<file path="src/rtl/hex_scroll_pkg.sv">
// hex_scroll_pkg: shared types for the hex scroll buffer.
//   state_e             - display/scroll state
//   digit_t             - one hex digit
//   STEP_CYCLES_DEFAULT - default clock cycles per scroll step (0.25 s at 12 MHz)
package hex_scroll_pkg;

  typedef enum logic [1:0] {
    ST_IDLE,
    ST_STATIC,
    ST_SCROLL,
    ST_HOLD
  } state_e;

  typedef logic [3:0] digit_t;

  localparam int unsigned STEP_CYCLES_DEFAULT = 3000000;

endpackage

</file>
<file path="src/rtl/hex_scroll_buffer_prescaler.sv">
// scroll_prescaler: down-counter that produces one tick every STEP_CYCLES
// enabled cycles.
//   CLK    - clock
//   RST_N  - asynchronous active-low reset (counter loads STEP_CYCLES-1)
//   enable - count this cycle; when disabled the count is frozen
//   reload - force the counter back to STEP_CYCLES-1 (overrides enable)
//   tick   - high for the enabled cycle in which the count is 0
module scroll_prescaler
  import hex_scroll_pkg::*;
#(
  parameter int unsigned STEP_CYCLES = STEP_CYCLES_DEFAULT
) (
  input  logic CLK,
  input  logic RST_N,
  input  logic enable,
  input  logic reload,
  output logic tick
);

  localparam int unsigned CW = (STEP_CYCLES > 1) ? $clog2(STEP_CYCLES) : 1;
  localparam logic [CW-1:0] RELOAD_VAL = CW'(STEP_CYCLES - 1);

  logic [CW-1:0] cnt_q;
  logic [CW-1:0] cnt_d;

  always_comb begin
    cnt_d = cnt_q;
    tick  = 1'b0;
    if (reload) begin
      cnt_d = RELOAD_VAL;
    end else if (enable) begin
      if (cnt_q == '0) begin
        cnt_d = RELOAD_VAL;
        tick  = 1'b1;
      end else begin
        cnt_d = cnt_q - CW'(1);
      end
    end
  end

  always_ff @(posedge CLK or negedge RST_N) begin
    if (!RST_N) begin
      cnt_q <= RELOAD_VAL;
    end else begin
      cnt_q <= cnt_d;
    end
  end

endmodule

</file>
<file path="src/rtl/hex_scroll_buffer.sv">
// hex_scroll_buffer: stores up to DEPTH hex digits and presents a four-digit
// window of them, scrolling through the message when it is longer than four
// digits.
//   CLK, RST_N - clock, asynchronous active-low reset
//   WR_EN      - append WR_DATA at index LEN (dropped when FULL or CLR)
//   WR_DATA    - hex digit to append
//   CLR        - synchronous clear of the message, pointer and prescaler
//   RUN        - scrolling enabled
//   DIR        - 0: pointer increments (scroll left), 1: pointer decrements
//   WINDOW     - four displayed digits, [15:12] leftmost
//   LEN        - number of stored digits
//   FULL       - LEN == DEPTH
//   STEP       - one-cycle pulse in the cycle a scroll step is taken
module hex_scroll_buffer
  import hex_scroll_pkg::*;
#(
  parameter int unsigned DEPTH       = 16,
  parameter int unsigned STEP_CYCLES = STEP_CYCLES_DEFAULT
) (
  input  logic                     CLK,
  input  logic                     RST_N,
  input  logic                     WR_EN,
  input  logic [3:0]               WR_DATA,
  input  logic                     CLR,
  input  logic                     RUN,
  input  logic                     DIR,
  output logic [15:0]              WINDOW,
  output logic [$clog2(DEPTH):0]   LEN,
  output logic                     FULL,
  output logic                     STEP
);

  localparam int unsigned AW = $clog2(DEPTH);
  localparam logic [AW:0] DEPTH_L = (AW+1)'(DEPTH);

  digit_t        mem_q [DEPTH];
  digit_t        mem_d [DEPTH];
  logic [AW:0]   len_q;
  logic [AW:0]   len_d;
  logic [AW-1:0] ptr_q;
  logic [AW-1:0] ptr_d;
  state_e        state_q;
  state_e        state_d;

  logic          wr_ok;
  logic          step_tick;
  logic          presc_enable;
  logic          presc_reload;

  // Prescaler only runs while scrolling; it is held at its reload value in
  // IDLE/STATIC so that a new scroll always starts with a full step period,
  // and simply frozen in HOLD so a paused scroll resumes mid-period.
  assign presc_enable = (state_q == ST_SCROLL);
  assign presc_reload = CLR || (state_q == ST_IDLE) || (state_q == ST_STATIC);

  scroll_prescaler #(
    .STEP_CYCLES (STEP_CYCLES)
  ) u_prescaler (
    .CLK    (CLK),
    .RST_N  (RST_N),
    .enable (presc_enable),
    .reload (presc_reload),
    .tick   (step_tick)
  );

  // Next-state: the step wraps against the pre-write length so a write in
  // the same cycle never pulls the pointer onto the new digit early.
  always_comb begin
    mem_d   = mem_q;
    len_d   = len_q;
    ptr_d   = ptr_q;
    state_d = state_q;
    wr_ok   = WR_EN && !CLR && (len_q != DEPTH_L);

    if (CLR) begin
      len_d = '0;
      ptr_d = '0;
    end else begin
      if (wr_ok) begin
        mem_d[len_q[AW-1:0]] = WR_DATA;
        len_d = len_q + (AW+1)'(1);
      end
      if (step_tick) begin
        if (DIR) begin
          ptr_d = (ptr_q == '0) ? AW'(len_q - (AW+1)'(1)) : ptr_q - AW'(1);
        end else begin
          ptr_d = ({1'b0, ptr_q} == len_q - (AW+1)'(1)) ? '0 : ptr_q + AW'(1);
        end
      end
    end

    if (len_d == '0) begin
      state_d = ST_IDLE;
      ptr_d   = '0;
    end else if (len_d <= (AW+1)'(4)) begin
      state_d = ST_STATIC;
      ptr_d   = '0;
    end else if (RUN) begin
      state_d = ST_SCROLL;
    end else begin
      state_d = ST_HOLD;
    end
  end

  always_ff @(posedge CLK or negedge RST_N) begin
    if (!RST_N) begin
      mem_q   <= '{default: '0};
      len_q   <= '0;
      ptr_q   <= '0;
      state_q <= ST_IDLE;
    end else begin
      mem_q   <= mem_d;
      len_q   <= len_d;
      ptr_q   <= ptr_d;
      state_q <= state_d;
    end
  end

  // Window decode. When scrolling LEN > 4, so ptr+i (ptr < LEN, i < 4) needs
  // at most one subtraction of LEN to stay in range.
  always_comb begin
    int unsigned len_i;
    int unsigned idx;
    WINDOW = '0;
    len_i  = int'(len_q);
    idx    = 0;
    case (state_q)
      ST_STATIC: begin
        for (int unsigned i = 0; i < 4; i++) begin
          if (i + len_i >= 4) begin
            idx = i + len_i - 4;
            WINDOW[15 - 4*i -: 4] = mem_q[AW'(idx)];
          end
        end
      end
      ST_SCROLL, ST_HOLD: begin
        for (int unsigned i = 0; i < 4; i++) begin
          idx = int'(ptr_q) + i;
          if (idx >= len_i) begin
            idx = idx - len_i;
          end
          WINDOW[15 - 4*i -: 4] = mem_q[AW'(idx)];
        end
      end
      default: WINDOW = '0;
    endcase
  end

  assign LEN  = len_q;
  assign FULL = (len_q == DEPTH_L);
  assign STEP = step_tick;

endmodule

</file>
<file path="config.mk">
export PLATFORM = asap7
export DESIGN_NAME = hex_scroll_buffer
export DESIGN_NICKNAME = d
export VERILOG_FILES = /design/src/rtl/hex_scroll_pkg.sv /design/src/rtl/hex_scroll_buffer_prescaler.sv /design/src/rtl/hex_scroll_buffer.sv
export SDC_FILE = /design/constraint.sdc
export NUM_CORES = 1
export LEC_CHECK = 0
export ABC_AREA = 1
export BUFFER_PORTS_ARGS = -buffer_cell BUFx4_ASAP7_75t_R
export CAP_MARGIN = 10
export CORE_ASPECT_RATIO = 0.9
export CORE_MARGIN = 0.75
export CORE_UTILIZATION = 50
export CORNER = WC
export CTS_BUF_LIST = BUFx4_ASAP7_75t_R BUFx8_ASAP7_75t_R
export DETAILED_ROUTE_END_ITERATION = 16
export GPL_ROUTABILITY_DRIVEN = 1
export PLACE_DENSITY = 0.64
export SLEW_MARGIN = 20
export SYNTH_ARGS = -nofsm -noshare
export SYNTH_HDL_FRONTEND = slang
export SYNTH_SLANG_ARGS = --single-unit
</file>
<file path="constraint.sdc">
# times in ps, capacitances in fF
create_clock -name CLK -period 1117 [get_ports CLK]
set_clock_uncertainty 5 [all_clocks]
set_input_delay 223.4 -clock CLK [delete_from_list [all_inputs] [get_ports CLK]]
set_output_delay 223.4 -clock CLK [all_outputs]
set_load 1 [all_outputs]
</file>
==> results of run 1 <==
[cells in the mapped netlist, types with 3 or more instances]
cell,n,share of area [%]
DFFASRHQNx1,97,21
NAND3x1,14,1.3
BUFx6f,7,0.57
OR3x1,60,2.9
AND2x2,80,3.9
AND5x1,5,0.33
BUFx2,88,3.6
AOI21x1,115,7.5
AO32x1,7,0.46
OA22x2,5,0.41
OAI21x1,197,13
INVx1,142,3.5
NOR3x1,11,0.99
OA211x2,8,0.52
AOI211x1,8,0.78
XNOR2x2,3,0.27
OA21x2,30,1.7
INVx2,9,0.29
NAND2x1,160,7.8
BUFx3,13,0.64
NAND2x2,10,0.82
OR4x1,7,0.40
AO21x1,222,11
BUFx12f,4,0.59
NOR2x2,5,0.41
OAI22x1,3,0.24
FAx1,6,0.69
AND3x1,25,1.2
NOR2x1,226,11
INVx3,3,0.12
XOR2x2,17,1.5
AND4x1,3,0.17
[per-stage QoR]
| stage | cell area, um2 | hold slack [ps] | utilization, % |
|---|---|---|---|
| floorplan | 183 | 77.6 | - |
| global placement | 184 | 82.6 | 51.8 |
| detailed placement | 184 | 81.4 | 51.8 |
| CTS | 187 | 82.7 | 52.9 |
| global route | 191 | 86.6 | 53.8 |
| finish | 191 | 82.7 | 53.8 |
[critical path, stage by stage (launching register included)]
cell,delay (ps)
DFFASRHQNx1,121
BUFx2,52
NAND2x2,36
INVx2,23
NAND2x1,47
XOR2x2,51
NOR2x1,31
NAND2x1,29
NOR3x1,24
AOI21x1,22
BUFx5,73
AND2x2,61
OAI21x1,17
AOI21x1,24
NOR3x1,31
OAI21x1,30
BUFx4,43
[where the power goes]
group / internal [mW] / leakage [nW] / switching (mW)
Sequential: 0.0709 / 218 / 0.0145
Combinational: 0.111 / 1790 / 0.184
Clock: 0.0172 / 30.4 / 0.0328
[flip-flops by register name, summed over array words and instances (netlist names)]
| name | count |
|---|---|
| u_prescaler.cnt_q | 22 |
| LEN | 5 |
| ptr_q | 4 |
| state_q | 2 |
| mem_q | 64 |
[per-layer routing]
layer	vias to the layer above	global-route usage [%]
M1	5450	-
M2	8291	36.4
M3	1184	27.5
M4	98	6.18
M5	4	2.31
M6	0	0
M7	-	0
[worst max path at each step]
stage | from | endpoint | cells after the start
global route | ptr_q[0] | WINDOW[1] | 20
floorplan | LEN[1] | WINDOW[5] | 14
detailed placement | LEN[2] | WINDOW[12] | 14
CTS | ptr_q[1] | WINDOW[3] | 18
global placement | LEN[2] | WINDOW[8] | 15
finish | LEN[1] | WINDOW[13] | 16
[kinds of logic (layout without fill, tap and decap cells)]
logic type / Yosys count / count (layout)
AND/OR/NAND/NOR: 611 / 611
AO/OA/AOI/OAI: 599 / 599
buffers and inverters: 270 / 291
flip-flops: 97 / 97
XOR/XNOR: 20 / 20
adder cells (fa/ha/maj): 6 / 6
other: 1 / 97
[timing repair]
action	4_1_cts	5_1_grt
setup buffers	16	27
setup endpoints to repair	16	16
gates resized for setup	3	12
pin swaps	2	7
[layout make-up]
| cell class | instances | area [um2] | area share, % |
|---|---|---|---|
| clock inverter | 6 | 1.11 | 0.582 |
| timing repair buffer | 117 | 11.0 | 5.76 |
| multi-input combinational | 1236 | 125 | 65.6 |
| sequential | 97 | 36.8 | 19.3 |
| clock buffer | 10 | 1.09 | 0.574 |
| tap | 132 | 3.85 | 2.02 |
| tie | 97 | 4.24 | 2.23 |
| inverter | 158 | 7.48 | 3.93 |
==> results by stage, run 1 <==
Routing:
- The first detailed-routing pass took 4 iterations.
- In this run, the number of DRC markers left after iteration 0 of detailed routing was roughly 330.
- Wire segments on M4 add up to 844 um in the final route.
- The number of nets still failing antenna checks after routing is 0.
- Summed over all nets, wire length on M3 after detailed routing comes to about 2400 um.
- The highest layer used for signal routing is M6.
- Dividing the detail-routed via count by the number of cells gives 8.11.
- The aggregate routed wire length is 5110 um.
- The final routed DRC violation total is 0.
- After detailed routing, the average wire length per cell comes to between 2 and 3 um.
- For this block, wires on M2 add up to 1830 um.
- For this block, the via count after detailed routing is between 15000 and 20000.

Yosys:
- The largest family of logic cells by synthesized area is compound AO/OA/AOI/OAI gates.
- Dividing the synthesized area by the synthesized cell count gives 0.111 um2.
- The flip-flop and latch count after synthesis is 97.
- The fraction of synthesized cell area in xor and xnor cells is around 1.8%.
- The synthesized-area fraction occupied by adder cells is 0.686%.
- The mapped cell area is between 150 and 200 um2.
- Of the synthesized area, sequential elements account for 20.6%.
- The simple-gate area share of the yosys netlist is 31.7%.
- Summing the areas of all compound-gate instances in the mapped netlist gives approximately 36% of the synthesized area.
- Counting flops with an async set or reset pin after synthesis yields a share of 100%.
- The number of instances in the synthesized netlist is 1604.
- The number of distinct library cells after synthesis is 41.
- For this run, the number of Yosys warnings is 1.
- The most used flip-flop cell after synthesis is DFFASRHQNx1.

Clock network:
- TritonCTS built the clock tree.
- Counting along the longest clock path gives a buffer depth of 2.
- CTS placed an instance of BUFx4 at the clock tree root.
- For this design, the CTS-stage hold fixing added 0 buffers.
- For the worst-skew pair, the clock arrives at the later sink with an insertion delay of 107 ps.
- The level count of the clock H-tree is 3.
- Clock tree synthesis found a total of 97 sinks.
- The number of buffers created by CTS is 9.
- After clock tree synthesis, the clock-pin slew on the worst setup and hold paths is between 50 and 60 ps.

Power:
- The worst-case IR drop observed on VDD is 0.00126 V.
- The post-route total power is approximately 0.43 mW.
- The static leakage is 2040 nW.
- In this run the power density over the cells is 2270 nW/um2.

GRT:
- The pin count of the biggest net entering global routing is 50.
- The total overflow left after global routing is 0.
- The first global-routing pass estimated 7510 um of wire.
- The global-route usage over all layers is 14.7%.
- The number of global-route vias before repair is 12600.

STA:
- Dividing the final minimum period by the clock period gives 97.3%.
- The worst setup slack after layout is slightly below 30 ps.
- Setup violations remaining at the end of the flow were counted as 0.
- The number of hold violations in the final report came to 0.
- At the pin with the least slew margin, the transition time is 238 ps.
- The final-report max-slew violation count is 0.
- The highest achievable clock rate is 920 MHz.
- The post-route minimum period is 1087 ps.
- Setup repair after global routing left no endpoint under its margin.
- Headroom to the max-slew limit came out at 25.6%.
- The summed negative setup slack over all endpoints is 0 ps.

Finish:
- In the final design database the tool counted 1732 nets.
- The count of filler cells inserted in the layout is 1979.
- In the layout the commonest cells are NOR2x1 (225), AO21x1 (222), OAI21x1 (197).
- Once layout is complete, the cells apart from fillers number 1853.
- The fraction of layout instances using a drive strength above 1 is 18.4%.
- The signed area change from the synthesized netlist to the final layout is 6.65%.
- The library cell used most frequently in the layout, excluding fill and tap cells, is NOR2x1.
- The number of antenna diodes in the final layout is 0.

Critical path:
- In this run the worst path has a maximum fanout of 48.
- Measured in cells, the most critical reg-to-reg path has a length of 11.
- The launch instance of the worst register-to-register path is LEN[0].
- Data on the critical path arrives at its endpoint at 859 ps.
- STA classifies the critical path endpoint as an output port.
- STA classifies the critical path startpoint as a flip-flop.
- Data on the critical path is required at its endpoint by 889 ps.
- The worst reg2reg path endpoint is ptr_q[1].
- Setup slack on the worst reg-to-reg path comes out at between 300 and 400 ps.
- The type of the setup path with the least slack is reg -> out.

Job:
- The number of max-capacitance violations reported is 0.

Die:
- The area of the core is roughly 350 um2.
- The floorplan step defined a die boundary enclosing around 420 um2.
- The starting density of the core is 50.4%.
- The die outline height is 19.4 um.
- 33 I/O pins were placed.
- The number of core rows is 66.
- The die extent in x is 21.4 um.

Min path:
- Along the worst hold path, the cell count comes to 1.
- The class of the most critical hold timing path is reg -> reg.
- The startpoint identified for the worst hold timing path is u_prescaler.cnt_q[10].
- The endpoint with the worst hold slack is u_prescaler.cnt_q[10].

Placed design:
- In this run, placement finished with an instance count of roughly 1800.
- The count of input and output buffers is 32.
- The placement-stage worst setup slack is 60.1 ps.
- The HPWL reported at the end of detailed placement is 3980 um.
- The congestion estimate from routability-driven global placement came to around 0.65.

Status:
- The run finished with clean final reports.
Power figures use the tool's default switching activity.
==> run 2, diff against run 1 <==
- CELL_PAD_IN_SITES_DETAIL_PLACEMENT: not set -> 1
- CELL_PAD_IN_SITES_GLOBAL_PLACEMENT: not set -> 1
- PLACE_DENSITY: 0.64 -> 0.79
==> results by stage, run 2 (synthesized netlist as in run 1, its figures left out) <==
Status:
- Result of the run: finished with violations (was completed).
- The checks that failed: slew limit.

Critical path:
- The kind of cell adding the most delay to the critical path is buffers and inverters (was simple AND/OR/NAND/NOR gates).
- The dominant cell type by count on the critical path is OAI21x1.
- The worst path required time is 889 ps (about the same).
- The critical path startpoint category is a flip-flop (unchanged).
- The type of the setup path with the least slack is reg -> out (unchanged).
- The biggest fanout along the worst timing path is 18 (was 48).
- The number of buffer and inverter stages on the critical path is 5 (was 4).
- Cell chain of the critical path: BUFx2 > XOR2x2 > XOR2x2 > OAI21x1 > AOI21x1 > BUFx2 > NAND2x1 > OAI21x1 > INVx1 > BUFx3 > OA21x2 > OAI21x1 > NAND3x1 > AOI21x1 > OAI21x1 > BUFx4 (was BUFx2 > NAND2x2 > INVx2 > NAND2x1 > XOR2x2 > NOR2x1 > NAND2x1 > NOR3x1 > AOI21x1 > BUFx5 > AND2x2 > OAI21x1 > AOI21x1 > NOR3x1 > OAI21x1 > BUFx4).
- The worst path arrival time is 860 ps (was 859 ps).
- The setup slack of the most critical reg-to-reg path is 266 ps (was 314 ps).
- The capturing element type of the critical path was an output port (unchanged).
- The highest-delay cell along the critical path was DFFASRHQNx1 (unchanged).
- The largest stage delay on the critical path came to 114 ps (was 121 ps).

Clock network:
- The clock-pin slew on the worst setup and hold paths was 53 ps (was 50 ps).
- The number of clock sinks seen by CTS is 97 (unchanged).
- The deepest clock path buffer count is 2 (unchanged).
- The clock tree from TritonCTS is done (unchanged).
- The clock tree root buffer cell is BUFx4 (unchanged).
- The source-to-sink clock delay at the later pin of the worst-skew pair came to 109 ps (was 107 ps).
- The level count of the clock H-tree came to 3 (unchanged).
- The number of buffers created by CTS came to 9 (unchanged).
- The count of hold-fix buffers inserted at cts is 0 (unchanged).

Finish:
- The antenna cell count is 0 (unchanged).
- The count of filler cells inserted in the layout is 2755 (was 1979).
- The commonest non-fill, non-tap cell in the layout is NOR2x1 (unchanged).
- The post-layout utilization of the core was 53.8% (about the same).
- The fraction of layout instances using a drive strength above 1 is 18.9% (was 18.4%).
- The signed area change from the synthesized netlist to the final layout came to 6.71% (was 6.65%).
- Most frequent cells in the layout: NOR2x1 (225), AO21x1 (222), OAI21x1 (197) (unchanged).
- The finished layout cell area is 191 um2 (about the same).
- The flip-flop count of the largest register after layout is 64 (unchanged).
- The number of nets in the layout is 1740 (was 1732).
- The footprint of the flip-flops and latches is 36.8 um2 (unchanged).
- The most flop-heavy register was mem_q (unchanged).
- The area of the multi-input gates is 125 um2 (unchanged).

STA:
- The worst-case hold slack is 81.0 ps (was 82.7 ps).
- The final-report setup violation count is 0 (unchanged).
- The number of hold violations in the final report is 0 (unchanged).
- The highest achievable clock rate is 919 MHz (was 920 MHz).
- The transition time of the tightest slew-check pin is 330 ps (was 238 ps).
- The post-route minimum period is 1088 ps (was 1087 ps).
- The final-report max-slew violation count came to 36 (was 0).
- The share of the clock period used by the worst path after layout was 97.4% (was 97.3%).
- The worst relative slew slack is -3.26% (was 25.6%).

Placed design:
- The HPWL reported at the end of detailed placement is 4270 um (was 3980 um).
- The cell area reported after detailed placement is 184 um2 (about the same).
- The global placer's final weighted congestion is 0.628 (was 0.649).
- The count of input and output buffers is 32 (unchanged).

Die:
- The I/O pin count is 33 (unchanged).
- The number of core rows is 66 (unchanged).
- The die extent in x is 21.4 um (unchanged).
- The starting density of the core is 50.4% (unchanged).
- The floorplan die area is 416 um2 (unchanged).
- The area of the core is 354 um2 (unchanged).
- The die outline height came to 19.4 um (unchanged).

GRT:
- The pin count of the biggest net entering global routing is 89 (was 50).
- The global-route wire length before repair is 8060 um (was 7510 um).
- The number of global-route vias before repair is 13400 (was 12600).
- The aggregate global routing overflow is 0 (unchanged).
- The global-route usage over all layers is 16.0% (was 14.7%).

Routing:
- The wire length per cell is 2.99 um (was 2.76 um).
- The post-detailed-route via-to-cell ratio is 8.21 (was 8.11).
- The violation count after the first detailed-route iteration is 443 (was 329).
- The routed via count is 15300 (was 15000).
- The final routed DRC violation total is 0 (unchanged).
- The count of TritonRoute iterations in the first routing pass is 4 (unchanged).
- The aggregate routed wire length was 5570 um (was 5110 um).
- The number of nets still failing antenna checks after routing is 0 (unchanged).

Min path:
- The class of the most critical hold timing path is reg -> reg (unchanged).

Power:
- The maximum ir drop on the vdd rail came to 0.000803 V (was 0.00126 V).
- The static leakage was 2050 nW (was 2040 nW).
- The power density normalized to cell area was 2300 nW/um2 (was 2270 nW/um2).

Job:
- The number of max-capacitance violations reported was 0 (unchanged).
## run 2: cell count changes in the layout (fill, tap and decap cells not counted), moves of 2 or more
cell,change
BUFx2,+8
INVx1,-2
CKINVDCx5p33,-2
BUFx4f,-3
BUFx3,+3
INVx6,+3
## run 2: routing by layer
| layer | GRT usage [%] | routed length [um] |
|---|---|---|
| M6 | 0 | 0 |
| M4 | 3.91 | 687 |
| M5 | 2.70 | 109 |
| M3 | 33.2 | 2800 |
| M2 | 37.8 | 1960 |
| M7 | 0 | 5 |
## run 2: worst paths after layout
| kind | start | endpoint | cells past startpoint |
|---|---|---|---|
| worst max register to register | LEN[1] | ptr_q[3] | 13 |
| worst max-delay path | ptr_q[1] | WINDOW[7] | 16 |
| worst min-delay path | u_prescaler.cnt_q[19] | u_prescaler.cnt_q[19] | 1 |
| worst min register to register | u_prescaler.cnt_q[19] | u_prescaler.cnt_q[19] | 1 |
| max in group asynchronous | RST_N | u_prescaler.cnt_q[0] | 2 |
| min in group asynchronous | RST_N | mem_q[2] | 1 |
## run 2: layout make-up
cell class / instances / share of cell area [%]
Clock buffer: 10 / 0.535
Clock inverter: 6 / 0.382
Inverter: 158 / 3.99
Multi-Input combinational cell: 1236 / 65.6
Sequential cell: 97 / 19.3
Tap cell: 132 / 2.02
Tie cell: 97 / 2.23
Timing Repair Buffer: 125 / 5.99
## run 2: repair_timing
| action | in CTS | in global routing |
|---|---|---|
| pin swaps | 3 | 8 |
| gates resized for setup | 5 | 24 |
| setup buffers | 28 | 21 |
| setup endpoints to repair | 16 | 16 |
## run 2: stage by stage
stage	setup TNS, ps	total power, mW	std cells	setup WS, ps
6_report	0	0.439	1861	28.9
5_1_grt	-2.19	0.452	1861	-1.78
4_1_cts	0	0.425	1840	2.30
3_5_place_dp	0	0.372	1796	51.4
3_3_place_gp	0	0.369	1796	64.4
2_1_floorplan	0	0.329	1700	164
## run 2: power by group
group / internal, mW / switching (mW)
Sequential: 0.0709 / 0.0152
Combinational: 0.112 / 0.189
Clock: 0.0162 / 0.0334
==> run 3, diff against run 2 <==
- CORE_MARGIN: 0.75 -> not set
- PLACE_DENSITY: 0.79 -> 0.81
- SYNTH_HIERARCHICAL: not set -> 1
- SYNTH_MINIMUM_KEEP_SIZE: not set -> 0
==> results by stage, run 3 <==
Routing:
- The wire length per cell is 3.12 um (was 2.99 um).
- The aggregate routed wire length was 5670 um (was 5570 um).
- The amount of wire on M3 after detailed routing is 2740 um (was 2800 um).
- The violation count after the first detailed-route iteration is 289 (was 443).
- The final routed DRC violation total was 0 (unchanged).
- The number of nets still failing antenna checks after routing is 0 (unchanged).
- The wire length on M2 is 1920 um (was 1960 um).
- The routed via count is 15600 (was 15300).
- The post-detailed-route via-to-cell ratio came to 8.58 (was 8.21).
- The amount of wire on M4 after detailed routing is 896 um (was 687 um).
- The count of TritonRoute iterations in the first routing pass was 4 (unchanged).

Yosys:
- The fraction of synthesis flops using an asynchronous set or reset pin is 100% (unchanged).
- The flip-flop and latch count after synthesis came to 97 (unchanged).
- The average cell area after synthesis is 0.113 um2 (was 0.111 um2).
- Most numerous cell types in the synthesized netlist: OAI21x1 (231), AO21x1 (229), NOR2x1 (175) (was NOR2x1 (226), AO21x1 (222), OAI21x1 (197)).
- The number of distinct library cells after synthesis is 44 (was 41).
- The fraction of synthesized cell area taken by the top area cell type is 20.4% (was 20.6%).
- The most used standard cell by instance count after synthesis is OAI21x1 (was NOR2x1).
- The mapped cell area came to 180 um2 (was 179 um2).
- The number of instances in the synthesized netlist came to 1590 (was 1604).
- Most area-consuming cells after synthesis: DFFASRHQNx1 (20%), OAI21x1 (15%), AO21x1 (11%) (was DFFASRHQNx1 (21%), OAI21x1 (13%), NOR2x1 (11%)).
- The synthesis warning total is 33 (was 1).
- The cell type with the highest aggregate area in the netlist is DFFASRHQNx1 (unchanged).
- The dominant register cell in the synthesized netlist is DFFASRHQNx1 (unchanged).
- The portion of the post-synthesis area used by sequential elements is 20.4% (was 20.6%).

STA:
- The final-report setup violation count came to 0 (unchanged).
- The share of the clock period used by the worst path after layout is 97.8% (was 97.4%).
- The transition time of the tightest slew-check pin was 237 ps (was 330 ps).
- The post-route minimum period is 1093 ps (was 1088 ps).
- The highest achievable clock rate is 915 MHz (was 919 MHz).
- The final-report max-slew violation count is 0 (was 36).
- The worst-case hold slack is 76.8 ps (was 81.0 ps).
- The worst relative slew slack is 25.8% (was -3.26%).
- The number of hold violations in the final report is 0 (unchanged).
- The worst setup slack after layout is 24.4 ps (was 28.9 ps).

Min path:
- The class of the most critical hold timing path is reg -> reg (unchanged).
- The worst hold path startpoint was u_prescaler/cnt_q[21] (was u_prescaler.cnt_q[19]).
- The endpoint with the worst hold slack was u_prescaler/cnt_q[21] (was u_prescaler.cnt_q[19]).
- The cell count of the worst hold path was 1 (unchanged).

Die:
- The starting density of the core came to 50.6% (was 50.4%).
- The die outline height is 20.0 um (was 19.4 um).
- The I/O pin count is 33 (unchanged).
- The area of the core is 356 um2 (was 354 um2).
- The die extent in x was 22.0 um (was 21.4 um).
- The number of core rows was 66 (unchanged).
- The floorplan die area is 440 um2 (was 416 um2).

Placed design:
- The HPWL reported at the end of detailed placement is 4160 um (was 4270 um).
- The placement-stage worst setup slack was 15.1 ps (was 51.4 ps).
- The global placer's final weighted congestion is 0.651 (was 0.628).
- The number of placed instances with taps included was 1774 (was 1796).
- The count of input and output buffers is 32 (unchanged).

Critical path:
- The kind of cell adding the most delay to the critical path is buffers and inverters (unchanged).
- The setup slack of the most critical reg-to-reg path is 306 ps (was 266 ps).
- The dominant cell type by count on the critical path was OAI21x1 (unchanged).
- The depth of the worst register-to-register path is 13 (unchanged).
- Cell chain of the critical path: BUFx3 > NAND2x2 > NAND2x2 > INVx3 > FAx1 > FAx1 > NAND2x1 > OAI21x1 > BUFx6f > NOR2x1 > BUFx10 > OAI21x1 > AOI21x1 > OAI21x1 > NAND2x1 > OAI21x1 > OAI21x1 > BUFx4 (was BUFx2 > XOR2x2 > XOR2x2 > OAI21x1 > AOI21x1 > BUFx2 > NAND2x1 > OAI21x1 > INVx1 > BUFx3 > OA21x2 > OAI21x1 > NAND3x1 > AOI21x1 > OAI21x1 > BUFx4).
- The capturing element type of the critical path is an output port (unchanged).
- The worst path required time is 889 ps (about the same).
- The critical path startpoint category is a flip-flop (unchanged).
- The number of buffer and inverter stages on the critical path is 5 (unchanged).
- The worst path arrival time is 864 ps (was 860 ps).
- The launch instance of the worst register-to-register path is LEN[0] (was LEN[1]).
- The highest-delay cell along the critical path is DFFASRHQNx1 (unchanged).
- The worst reg2reg path endpoint is ptr_q[3] (unchanged).
- The type of the setup path with the least slack is reg -> out (unchanged).
- The largest stage delay on the critical path is 127 ps (was 114 ps).
- The biggest fanout along the worst timing path is 32 (was 18).

Finish:
- The commonest non-fill, non-tap cell in the layout is OAI21x1 (was NOR2x1).
- The most flop-heavy register is mem_q (unchanged).
- The post-layout utilization of the core was 53.6% (was 53.8%).
- The signed area change from the synthesized netlist to the final layout is 5.97% (was 6.71%).
- The fraction of layout instances using a drive strength above 1 is 21.0% (was 18.9%).
- Most frequent cells in the layout: OAI21x1 (231), AO21x1 (229), NOR2x1 (175) (was NOR2x1 (225), AO21x1 (222), OAI21x1 (197)).
- The number of nets in the layout came to 1699 (was 1740).
- The flip-flop count of the largest register after layout is 64 (unchanged).
- The antenna cell count came to 0 (unchanged).
- The final non-filler cell total is 1820 (was 1861).

Clock network:
- The source-to-sink clock delay at the later pin of the worst-skew pair is 109 ps (about the same).
- The number of clock sinks seen by CTS is 97 (unchanged).
- The count of hold-fix buffers inserted at cts came to 0 (unchanged).
- The level count of the clock H-tree is 3 (unchanged).
- The number of buffers created by CTS was 9 (unchanged).
- The deepest clock path buffer count is 2 (unchanged).
- The clock tree root buffer cell is BUFx4 (unchanged).
- The clock tree from TritonCTS is done (unchanged).
- The clock-pin slew on the worst setup and hold paths came to 54 ps (was 53 ps).

GRT:
- The number of global-route vias before repair is 13900 (was 13400).
- The global-route usage over all layers is 15.3% (was 16.0%).
- The global-route wire length before repair came to 8310 um (was 8060 um).
- The pin count of the biggest net entering global routing is 58 (was 89).
- The aggregate global routing overflow is 0 (unchanged).

Status:
- Result of the run: completed (was finished with violations).

Power:
- The static leakage came to 2150 nW (was 2050 nW).
- The power density normalized to cell area is 1750 nW/um2 (was 2300 nW/um2).
- The maximum ir drop on the vdd rail is 0.000703 V (was 0.000803 V).

Job:
- The number of max-capacitance violations reported is 0 (unchanged).
run 3: changes by cell type after synthesis, sizes merged, moves of 7 or more:
cell   change
NAND3      +9
OR3       -16
AO21       +8
AO22       +7
OAI21     +34
AOI21     +21
NOR2      -50
NAND2     -65
AND2      -25
OA21      +72
NOR3       -7
run 3: what timing repair did:
item | 4_1_cts | 5_1_grt
pin swaps | 3 | 5
endpoints found under the setup margin | 16 | 16
gates resized for setup | 32 | 25
gates cloned | 2 | 0
setup buffers | 12 | 14
run 3: per-layer routing:
| metal | share of wire (%) | track usage [%] |
|---|---|---|
| M6 | 0.018 | 0 |
| M7 | 0 | 0 |
| M3 | 48 | 30.6 |
| M2 | 34 | 35.7 |
| M4 | 16 | 5.80 |
| M5 | 2.0 | 2.60 |
run 3: how the worst max path moves through the flow:
stage | from | endpoint | depth (start not counted) | slack (ps)
floorplan | LEN[2] | WINDOW[12] | 16 | 119
finish | ptr_q[0] | WINDOW[8] | 18 | 24
CTS | ptr_q[1] | WINDOW[13] | 16 | 0.8
detailed placement | ptr_q[0] | WINDOW[10] | 16 | 15
global route | ptr_q[0] | WINDOW[10] | 17 | -4
global placement | ptr_q[0] | WINDOW[11] | 16 | 32
run 3: cells by family after synthesis:
family,count (synthesis),synth area share (%)
DFF,97,20.4
adders and majority gates,7,0.753
xor gates and xnor gates,21,1.88
other,2,0.0486
and+or+nand+nor,446,23.5
AOI/OAI and AO/OA,741,44.0
buffers and inverters,276,9.49
run 3: cell type report:
type	instances	area (um2)
repair buffers	103	10.1
inverters	159	7.48
clock inverters	6	0.933
fillers	2712	165
multi-input cells	1215	126
flip-flops and latches	97	36.8
clock buffers	10	1.02
well taps	132	3.85
repair inverters	1	0.0729
tie cells	97	4.24
run 3: worst reg2reg max path, delay by kind of cell, from the launching register on:
kind	cells	stage delay, ps
flops	1	121
buf+inv	4	187
compound gates	2	116
simple gates	7	359
run 3: where the power goes:
group	internal (mW)	switching, mW
Clock	0.0161	0.0337
Sequential	0.0701	0.0121
Combinational	0.0790	0.121
Total	0.165	0.167
run 3: metrics by stage:
stage	power [mW]	cell area (um2)	setup TNS (ps)
after global routing	0.344	191	-5.88
after floorplan	0.244	184	0
after detailed placement	0.277	185	0
final	0.334	191	0
after global placement	0.275	185	0
after CTS	0.329	189	0
